==> config.mk <==
export PLATFORM = asap7
export DESIGN_NAME = rate_limiter
export DESIGN_NICKNAME = d
export VERILOG_FILES = /design/src/rtl/rate_limiter.sv
export SDC_FILE = /design/constraint.sdc
export NUM_CORES = 1
export LEC_CHECK = 0
export BUFFER_PORTS_ARGS = -buffer_cell BUFx2_ASAP7_75t_R
export CAP_MARGIN = 20
export CELL_PAD_IN_SITES_DETAIL_PLACEMENT = 1
export CELL_PAD_IN_SITES_GLOBAL_PLACEMENT = 1
export CORE_MARGIN = 2
export CORE_UTILIZATION = 45
export CORNER = BC
export DETAILED_ROUTE_END_ITERATION = 7
export GPL_ROUTABILITY_DRIVEN = 0
export PLACE_DENSITY_LB_ADDON = 0.2
export REMOVE_ABC_BUFFERS = 1
export SLEW_MARGIN = 20
export SYNTH_ARGS = -nofsm -noshare
export SYNTH_HDL_FRONTEND = slang
export SYNTH_SLANG_ARGS = --single-unit
==> constraint.sdc <==
# times in ps, capacitances in fF
create_clock -name clk -period 370 [get_ports clk]
set_clock_uncertainty 15 [all_clocks]
set_input_delay 18.5 -clock clk [delete_from_list [all_inputs] [get_ports clk]]
set_output_delay 18.5 -clock clk [all_outputs]
set_load 2 [all_outputs]
==> src/rtl/rate_limiter.sv <==
// Slew-rate limiter: data_out steps toward data_in by at most step_size per clock.
// Optional RATE_LIMITER_STATUS_EN adds a registered `limiting` clip flag.
module rate_limiter #(
   parameter int DATA_W = 6,
   parameter int STEP_W = 3
) (
   input  logic              clk,
   input  logic              reset,
   input  logic [DATA_W-1:0] data_in,
   input  logic [STEP_W-1:0] step_size,
   output logic [DATA_W-1:0] data_out
`ifdef RATE_LIMITER_STATUS_EN
   ,
   output logic              limiting
`endif
);

   logic [DATA_W-1:0] r_out;
   logic [DATA_W-1:0] w_step_n;
   logic [DATA_W:0]   w_in;
   logic [DATA_W:0]   w_out;
   logic [DATA_W:0]   w_step;
   logic [DATA_W:0]   w_up;
   logic [DATA_W:0]   w_dn;
   logic              w_go_up;
   logic              w_go_dn;
   logic [DATA_W-1:0] w_next;

   assign w_step_n = {{(DATA_W-STEP_W){1'b0}}, step_size};
   assign w_in     = {1'b0, data_in};
   assign w_out    = {1'b0, r_out};
   assign w_step   = {1'b0, w_step_n};
   assign w_up     = w_in - w_out;
   assign w_dn     = w_out - w_in;

   // Clip only when the gap exceeds the step; otherwise land exactly.
   assign w_go_up  = (w_in > w_out) && (w_up > w_step);
   assign w_go_dn  = (w_in < w_out) && (w_dn > w_step);

   always_comb begin
      w_next = data_in;
      if (w_go_up)
         w_next = r_out + w_step_n;
      else if (w_go_dn)
         w_next = r_out - w_step_n;
   end

   always_ff @(posedge clk or negedge reset) begin
      if (!reset)
         r_out <= '0;
      else
         r_out <= w_next;
   end

   assign data_out = r_out;

`ifdef RATE_LIMITER_STATUS_EN
   logic r_lim;

   always_ff @(posedge clk or negedge reset) begin
      if (!reset)
         r_lim <= 1'b0;
      else
         r_lim <= w_go_up | w_go_dn;
   end

   assign limiting = r_lim;
`endif

endmodule

Word-level counts from Yosys, hierarchy flattened
Cells that the tools add are included.
{"block": "word_totals", "output_inout_bits": 6, "in_bits": 11, "word_cells": 13, "register_bits": 6}
{"block": "classes", "n_reduce_logical": 2, "n_addsub": 4, "magnitude_cmp": 4, "mux": 2}
{"op": "$gt 7x3->1", "count": 2}
{"op": "$sub 6x6->7", "count": 2}
{"op": "$mux 6", "count": 2}
{"op": "$add 6x3->6", "count": 1}
{"op": "$gt 6x6->1", "count": 1}
{"op": "$lt 6x6->1", "count": 1}
{"op": "$sub 6x3->6", "count": 1}
{"op": "$logic_and 1x1->1", "count": 2}

Longest topological paths before layout
Gate-level depths: netlist (run 1).
{"block": "logic_depth", "depth_word": 5, "mapped_depth": 11, "ltp_nobuf": 10}

Worst setup path before layout (run 1)
No wires, ideal clock.
{"block": "synth_timing", "path_type": "reg-to-reg", "start": "register r_out[1] (netlist: data_out[1])", "end": "register r_out[5] (netlist: data_out[5])", "setup_time_ps": 5.2, "setup_slack_ps": 71.8, "required_ps": 349.8, "t_arrival_ps": 278.0, "synth_period_minus_slack_ps": 298.2, "path_buffers": 0, "stages_incl_launch_ff": 10, "cell_sequence": "DFFASRHQNx1 -> FAx1 -> INVx1 -> MAJx2 -> MAJx2 -> OA222x2 -> AO221x1 -> AND3x4 -> AO221x1 -> AO21x2"}
{"block": "synth_between", "elab_chain_len": 5, "word_cells_on_any_way": 12, "cone_classes": "4 x add/sub; 4 x order compare; 2 x mux; 2 x reduce/logical"}
{"item": "start, declared", "line_no": "18", "text": "logic [DATA_W-1:0] r_out;"}
{"item": "start signal, assigned", "line_no": "52", "text": "r_out <= w_next;"}
{"item": "$sub 6x6->7", "line_no": "34", "text": "assign w_dn = w_out - w_in;"}
{"item": "$gt 7x3->1", "line_no": "38", "text": "assign w_go_dn = (w_in < w_out) && (w_dn > w_step);"}
{"item": "$logic_and 1x1->1", "line_no": "38"}
{"item": "$mux 6", "line_no": "44", "text": "else if (w_go_dn)"}
{"item": "$mux 6 *", "line_no": "42", "text": "if (w_go_up)"}
{"item": "named net w_next[5]", "line_no": "27", "text": "logic [DATA_W-1:0] w_next;"}
Mark *: on every way through the listed nets, which the timed path passes. The rest lies on a longest branch.

Worst setup path after layout (run 1)
{"block": "layout_timing", "start": "register r_out[0] (netlist: data_out[0])", "end": "register r_out[5] (netlist: data_out[5])"}
Same word-level chain as after synthesis.

==> impl_metrics.tcl, run 1 <==
set metrics [dict create \
    ant_nets 0 \
    min_from "data_in[5]" \
    cts_tree "built" \
    slew_headroom 0.710 \
    clock_latency_ps 27 \
    die_area_um2 99.4 \
    syn_area_um2 16.1 \
    power.internal_w 0.000298 \
    core_um2 33.4 \
    finalCriticalPeriod_ps 301 \
    yosysTopAreaCellShare 0.142 \
    setup_violations 0 \
    min_path_cells 2 \
    synth_area_leaders "DFFASRHQNx1 14%, FAx1 7.6%, XNOR2x2 7.0%" \
    pwr-share-seq 0.158 \
    antenna_cells 0 \
    start_util 0.481 \
    ff2ff_path_depth 10 \
    critPathMaxFanout 8 \
    grt_pass1_wl_um 549 \
    dp_hpwl_um 283 \
    drt_iter0_markers 35 \
    dieHeight_um 9.97 \
    rows 21 \
    post_dp_cell_area_um2 18.1 \
    wl_per_cell_um 1.71 \
    final_cells 192 \
    cp-end-kind "flip-flop" \
    hold_end "data_out[5]" \
    yosys.area.top_type "DFFASRHQNx1" \
    final_cell_mix "24 x BUFx2, 15 x INVx1, 12 x AND2x2" \
    slew_violations 0 \
    syn_area_per_cell_um2 0.126 \
    dpl.cell_count 184 \
    vdd_ir_drop_max_mv 14.3 \
    htree_levels 1 \
    p_comb_frac 0.806 \
    root_buffer "BUFx2" \
    final_area_um2 18.6 \
    min_path_type "in2reg" \
    rsz0062_at_grt "false" \
    drive_gt1_frac 0.493 \
    clock_path_buffers 2 \
    startpoint_type "flip-flop" \
    min_period_over_period 0.814 \
    p_leak_nw 10.5 \
    rr_endpoint "data_out[5]" \
    synth-seq-cells 6 \
    grt_remaining_overflow 0 \
    drt_first_pass_iters 4 \
    seq_area_frac_synth 0.142 \
    nets 169 \
    portBuffers 16 \
    netlist_instances 127 \
    path_class "reg2reg" \
    largest_register_ffs 6 \
    p_sw_frac 0.451 \
    r2r-start "data_out[0]" \
    hold_slack_ps 1.50 \
    drt-vias-per-instance 5.94 \
    grt_max_degree 12 \
    fin_tns_setup_ps 0 \
    critPathArrivalTime_ps 308 \
    finalHoldViolations 0 \
    route.detailed.drc 0 \
    rrSetupSlack_ps 69 \
    track_usage 0.0418 \
    fmax_mhz 3320 \
    die_w_um 9.97 \
    area_growth_pct 16.2 \
    path_clk_slew_ps 10 \
    grt_pass1_vias 1146 \
    maxCapViolCount 0 \
    clock_sinks 6 \
    clkPwrFrac 0.036 \
    ys_warn_count 1 \
    worst_pin_slew_ps 92.7 \
    routed_wl_um 329 \
    critPathRequiredTime_ps 377 \
    status "finished clean" \
    power_density_mw_per_mm2 29100 \
    synth_cell_type_count 30 \
    vias 1141 \
    cts_buffers 3 \
    final_common_cell "BUFx2" \
    cts_resized 0 \
    p_switching_w 0.000245 \
    io-pin-count 17 \
]
## cell families (layout without fill, tap and decap cells)
logic type | count (synthesis) | in the layout | synth area share
adders and majority gates | 11 | 11 | 0.117
AOI/OAI and AO/OA | 40 | 40 | 0.331
and+or+nand+nor | 34 | 34 | 0.193
xor gates and xnor gates | 13 | 13 | 0.132
other | 1 | 6 | 0.00272
DFF | 6 | 6 | 0.142
buffers and inverters | 22 | 40 | 0.0836
## final cells by class
type                            instances  area, µm²
Tap cell                               42       1.22
Sequential cell                         6       2.27
Tie cell                                6      0.262
Clock buffer                            3      0.219
Inverter                               15      0.656
Fill cell                             264       14.7
Timing Repair Buffer                   22       1.62
Multi-Input combinational cell         98       12.4
## power groups by stage
stage	Sequential, W	Clock (W)	Combinational, W
finish	0.0000859	0.0000195	0.000437
floorplan	0.0000897	0	0.000376
detailed placement	0.0000872	0	0.000436
global route	0.0000885	0.0000217	0.000456
global placement	0.0000866	0	0.000432
CTS	0.0000866	0.0000202	0.000439
## critical path: stages, from the launching register on
cell and delay, ps:
DFFASRHQNx1 60, OR2x2 27, FAx1 15, INVx1 17, MAJx2 27, MAJx2 20
OA222x2 24, AO221x1 27, AND3x4 23, AO221x1 22, AO21x2 17
## metal layers
layer	wire length, µm	vias to the layer above	global-route usage	part of all wire
M1	-	459	-	-
M2	125	627	0.0854	0.38
M3	168	44	0.0884	0.51
M4	21	11	0.0130	0.064
M5	13	0	0.0153	0.040
M6	0	0	0	0
M7	0	-	0	0
## how the worst max path moves through the flow
stage / startpoint / to / cells past startpoint
CTS: data_out[0] / data_out[5] / 10
global placement: data_out[0] / data_out[5] / 10
global route: data_out[0] / data_out[5] / 10
detailed placement: data_out[0] / data_out[5] / 10
finish: data_out[0] / data_out[5] / 10
floorplan: data_out[1] / data_out[5] / 9
## cell usage after synthesis
library cell  number
AND3x4             1
AO21x1             7
AND3x1             2
OR2x2              3
XOR2x2             4
NAND2x1            6
AO22x1             4
OA211x2            3
OR3x1              2
AND2x2            12
AO221x1            4
MAJx2              5
BUFx6f             2
XNOR2x2            7
BUFx2              3
NOR2x1             8
AO211x2            2
AO21x2             1
XNOR2x1            2
DFFASRHQNx1        6
OA222x2            1
AOI21x1            4
OA22x2             1
INVx1             15
BUFx3              2
TIEHIx1            1
OA21x2             7
AOI211x1           4
FAx1               6
AO31x2             2
## per-stage QoR
stage | total power [W] | setup WS (ps) | util
after global routing | 0.000566 | 60.7 | 0.559
after CTS | 0.000546 | 68.4 | 0.559
after floorplan | 0.000466 | 71.3 | -
final | 0.000542 | 68.9 | 0.559
after global placement | 0.000519 | 76.6 | 0.541
after detailed placement | 0.000524 | 71.2 | 0.541
## repair_timing
action | CTS | global route
endpoints found under the hold margin | 8 | 0
hold buffers | 5 | 0
setup buffers | 0 | 0
No activity file was read; power rests on OpenSTA's default activity.
==> run 2, diff against run 1 <==
--- a/config.mk
+++ b/config.mk
@@ -10,7 +10,7 @@
 export CELL_PAD_IN_SITES_DETAIL_PLACEMENT = 1
 export CELL_PAD_IN_SITES_GLOBAL_PLACEMENT = 1
 export CORE_MARGIN = 2
-export CORE_UTILIZATION = 45
+export CORE_UTILIZATION = 41
 export CORNER = BC
 export DETAILED_ROUTE_END_ITERATION = 7
 export GPL_ROUTABILITY_DRIVEN = 0
==> constraint.sdc (replaced) <==
# times in ps, capacitances in fF
create_clock -name clk -period 250 [get_ports clk]
set_clock_uncertainty 15 [all_clocks]
set_input_delay 12.5 -clock clk [delete_from_list [all_inputs] [get_ports clk]]
set_output_delay 12.5 -clock clk [all_outputs]
set_load 2 [all_outputs]
==> impl_metrics.tcl, run 2 (same netlist as run 1, synthesis figures left out) <==
set metrics [dict create \
    root_buffer "BUFx2" \
    clock_latency_ps 27 \
    final_common_cell "BUFx2" \
    cp-end-kind "flip-flop" \
    power_density_mw_per_mm2 43600 \
    p_sw_frac 0.431 \
    p_switching_w 0.000385 \
    routed_wl_um 367 \
    post_dp_cell_area_um2 19.7 \
    use_m2 0.0893 \
    dp_hpwl_um 313 \
    critPathArrivalTime_ps 285 \
    vdd_ir_drop_max_mv 10.3 \
    setup_ws_ps -27.7 \
    path_clk_slew_ps 10 \
    ant_nets 0 \
    final_cells 215 \
    rows 22 \
    track_usage 0.0455 \
    use_m3 0.0955 \
    rsz0062_at_grt "true" \
    clock_sinks 6 \
    die_area_um2 105 \
    critPathRequiredTime_ps 258 \
    finalHoldViolations 0 \
    antenna_cells 0 \
    clkPwrFrac 0.033 \
    final_cell_mix "27 x BUFx2, 19 x BUFx3, 15 x INVx1" \
    fill_cells 292 \
    vias 1274 \
    p_comb_frac 0.857 \
    htree_levels 1 \
    drt_first_pass_iters 2 \
    critPathMaxFanout 6 \
    grt_pass1_wl_um 599 \
    wl_per_cell_um 1.71 \
    route.detailed.drc 0 \
    path_class "reg2reg" \
    setup_violations 6 \
    p_leak_nw 11.8 \
    grt_pass1_vias 1285 \
    worst_pin_slew_ps 47.5 \
    cts_resized 0 \
    largest_register_ffs 6 \
    cts_setup_buffers 0 \
    area_growth_pct 27.7 \
    start_util 0.439 \
    dp_slack_ps -25.6 \
    final_area_um2 20.5 \
    slew_violations 0 \
    hold_slack_ps 2.17 \
    top_usage_layer "M3" \
    power.internal_w 0.000508 \
    grt_max_degree 10 \
    cts_tree "built" \
    dieHeight_um 10.3 \
    min_path_type "in2reg" \
    dpl.cell_count 204 \
    portBuffers 16 \
    min_period_over_period 1.11 \
    cts_buffers 3 \
    slew_headroom 0.852 \
    drt-vias-per-instance 5.93 \
    die_w_um 10.3 \
    startpoint_type "flip-flop" \
    core_um2 36.6 \
    maxCapViolCount 0 \
    clock_path_buffers 2 \
    io-pin-count 17 \
    nets 190 \
    finalCriticalPeriod_ps 278 \
    status "finished with violations" \
    grt_remaining_overflow 0 \
    grtUsagem4 0.0178 \
    drt_iter0_markers 28 \
    violations "setup timing" \
    pwr-share-seq 0.110 \
    drive_gt1_frac 0.556 \
    fmax_mhz 3600 \
]
[run 2: cell types whose count changed in the layout (fill, tap and decap cells not counted)]
cell,before,now
BUFx3,1,19
BUFx2,24,27
[run 2: layout make-up]
cell class | instances | area, µm² | share of cell area
inverter | 15 | 0.656 | 0.0320
clock buffer | 3 | 0.219 | 0.0107
tie | 6 | 0.262 | 0.0128
multi-input combinational | 98 | 12.4 | 0.605
timing repair buffer | 43 | 3.41 | 0.166
sequential | 6 | 2.27 | 0.111
tap | 44 | 1.28 | 0.0626
[run 2: worst max-delay path: stages (launching register included)]
cell and delay, ps:
DFFASRHQNx1 43, OR2x2 22, FAx1 17, INVx1 14, BUFx3 16, XNOR2x1 16
AO221x1 23, AND2x2 18, AO221x1 26, AND3x4 22, AO221x1 23, AO21x2 17
[run 2: power by group through the flow]
stage / registers [W] / clock network, W / logic (W)
floorplan: 0.000133 / 0 / 0.000556
global placement: 0.0000987 / 0 / 0.000757
detailed placement: 0.0000999 / 0 / 0.000763
CTS: 0.0000987 / 0.0000298 / 0.000769
global route: 0.0000999 / 0.0000317 / 0.000797
finish: 0.0000981 / 0.0000293 / 0.000766
[run 2: layer usage]
layer,up-vias,wire (µm)
M5,0,15
M7,-,0
M6,0,0
M3,48,188
M4,10,30
M2,714,134
M1,502,-
[run 2: timing repair]
action	in CTS	in global routing
gates cloned	0	0
hold endpoints to repair	10	0
hold buffers	8	0
pin swaps	2	2
endpoints found under the setup margin	6	6
[run 2: final timing paths]
path | start | slack, ps | cells after the start | to
setup / recovery | data_out[0] | -28 | 11 | data_out[5]
hold / removal | data_in[0] | 2 | 3 | data_out[0]
setup reg to reg | data_out[0] | -28 | 11 | data_out[5]
hold reg to reg | data_out[0] | 71 | 4 | data_out[0]
max in group asynchronous | reset | 195 | 5 | data_out[4]
min in group asynchronous | reset | 12 | 5 | data_out[0]
[run 2: metrics by stage]
| step | utilization | setup TNS (ps) | total power [W] |
|---|---|---|---|
| after CTS | 0.561 | -143 | 0.000898 |
| after detailed placement | 0.539 | -136 | 0.000863 |
| final | 0.561 | -133 | 0.000893 |
| after global routing | 0.561 | -192 | 0.000929 |
| after floorplan | - | -260 | 0.000689 |
| after global placement | 0.539 | -127 | 0.000855 |
==> run 3, diff against run 2 <==
--- a/config.mk
+++ b/config.mk
@@ -5,14 +5,14 @@
 export SDC_FILE = /design/constraint.sdc
 export NUM_CORES = 1
 export LEC_CHECK = 0
-export BUFFER_PORTS_ARGS = -buffer_cell BUFx2_ASAP7_75t_R
 export CAP_MARGIN = 20
 export CELL_PAD_IN_SITES_DETAIL_PLACEMENT = 1
 export CELL_PAD_IN_SITES_GLOBAL_PLACEMENT = 1
 export CORE_MARGIN = 2
-export CORE_UTILIZATION = 41
+export CORE_UTILIZATION = 45
 export CORNER = BC
 export DETAILED_ROUTE_END_ITERATION = 7
+export DONT_BUFFER_PORTS = 1
 export GPL_ROUTABILITY_DRIVEN = 0
 export PLACE_DENSITY_LB_ADDON = 0.2
 export REMOVE_ABC_BUFFERS = 1
==> impl_metrics.tcl, run 3 (same netlist as run 1, synthesis figures left out) <==
set metrics [dict create \
    status "finished with violations" \
    violations "setup timing" \
    path_class "reg2reg" \
    cts_tree "built" \
    path_cells "OR2x2 > FAx1 > INVx1 > BUFx3 > XNOR2x1 > AO221x1 > AND2x2 > AO221x1 > AND3x4 > AO221x1 > AO21x2" \
    slew_headroom 0.862 \
    start_util 0.481 \
    max_stage_delay_ps 46 \
    rows 21 \
    vdd_ir_drop_max_mv 20.8 \
    startpoint_type "flip-flop" \
    min_path_type "in2async" \
    routed_wl_um 395 \
    final_cell_mix "26 x BUFx2, 20 x BUFx3, 15 x INVx1" \
    drt-vias-per-instance 6.14 \
    setup_violations 6 \
    min_period_over_period 1.10 \
    cp-end-kind "flip-flop" \
    r2r-start "data_out[0]" \
    grt_max_degree 10 \
    htree_levels 1 \
    largest_register_ffs 6 \
    track_usage 0.0500 \
    clock_latency_ps 27 \
    critPathArrivalTime_ps 282 \
    worst_pin_slew_ps 44.0 \
    dpl.cell_count 188 \
    area_growth_pct 29.2 \
    critPathRequiredTime_ps 257 \
    fmax_mhz 3640 \
    drt_iter0_markers 27 \
    grt_remaining_overflow 0 \
    rsz0062_at_grt "true" \
    p_leak_nw 12.1 \
    cp-startpoint "data_out[0]" \
    drt_first_pass_iters 3 \
    post_dp_cell_area_um2 18.8 \
    die_area_um2 99.4 \
    nets 192 \
    core_um2 33.4 \
    io-pin-count 17 \
    critPathMaxFanout 6 \
    cts_buffers 3 \
    die_w_um 9.97 \
    dieHeight_um 9.97 \
    final_common_cell "BUFx2" \
    path_clk_slew_ps 10 \
    setup_ws_ps -24.5 \
    seq_area_um2 2.27 \
    root_buffer "BUFx2" \
    path_common_cell "AO221x1" \
    power_density_mw_per_mm2 43500 \
    slowest_stage "DFFASRHQNx1" \
    final_area_um2 20.7 \
    ant_nets 0 \
    vias 1321 \
    antenna_cells 0 \
    clock_sinks 6 \
    grt_pass1_vias 1359 \
    multi_input_comb_area_um2 12.4 \
    portBuffers 0 \
    finalHoldViolations 0 \
    wl_per_cell_um 1.84 \
    fill_cells 272 \
    fin_tns_setup_ps -116 \
    slew_violations 0 \
    route.detailed.drc 0 \
    fin_util 0.622 \
    power_w 0.000903 \
    clock_path_buffers 2 \
    grt_pass1_wl_um 648 \
    cts_resized 0 \
    maxCapViolCount 0 \
    drive_gt1_frac 0.561 \
    finalCriticalPeriod_ps 275 \
    final_cells 215 \
    dp_hpwl_um 315 \
]
-- run 3: cell count changes in the layout (fill, tap and decap cells not counted) --
cell    delta
BUFx3      +1
BUFx2      -1
BUFx6f     +2
-- run 3: cell type report --
type	count	area share
Multi-Input combinational cell	98	0.597
Tie cell	6	0.0126
Inverter	15	0.0316
Timing Repair Buffer	45	0.179
Sequential cell	6	0.110
Tap cell	42	0.0590
Clock buffer	3	0.0105
-- run 3: stage by stage --
step	hold slack, ps	worst slack, ps
after floorplan	-19.4	-48.7
after global placement	-19.2	-19.1
after detailed placement	-19.2	-24.3
after CTS	0.838	-23.2
after global routing	1.92	-29.6
final	1.46	-24.5
-- run 3: final timing paths --
check                               to  slack [ps]  cells after the start
min in group clk           data_out[3]           3                      3
max in group asynchronous  data_out[4]         205                      4
hold / removal             data_out[1]           1                      4
setup / recovery           data_out[5]         -25                     11
setup reg to reg           data_out[5]         -25                     11
hold reg to reg            data_out[2]          83                      4
-- run 3: metal layers --
metal  track usage  wire length [µm]
M4          0.0191                30
M2          0.0925               138
M7               0                 0
M3           0.114               210
M6               0                 0
M5          0.0145                16
-- run 3: timing repair --
item / in CTS / in global routing
endpoints found under the hold margin: 12 / 0
setup buffers: 1 / 0
pin swaps: 10 / 2
endpoints found under the setup margin: 6 / 6
hold buffers: 23 / 0
-- run 3: critical path: cells and delay by family (launching register included) --
| family | cells | cell delay, ps |
|---|---|---|
| compound gates | 4 | 87 |
| simple gates | 3 | 62 |
| fa+ha+maj | 1 | 15 |
| buf+inv | 2 | 27 |
| xor+xnor | 1 | 15 |
| flops | 1 | 46 |
-- run 3: report_power, final --
| group | internal [W] | switching [W] |
|---|---|---|
| logic | 0.000433 | 0.000340 |
| clock network | 0.0000160 | 0.0000140 |
| registers | 0.0000707 | 0.0000291 |
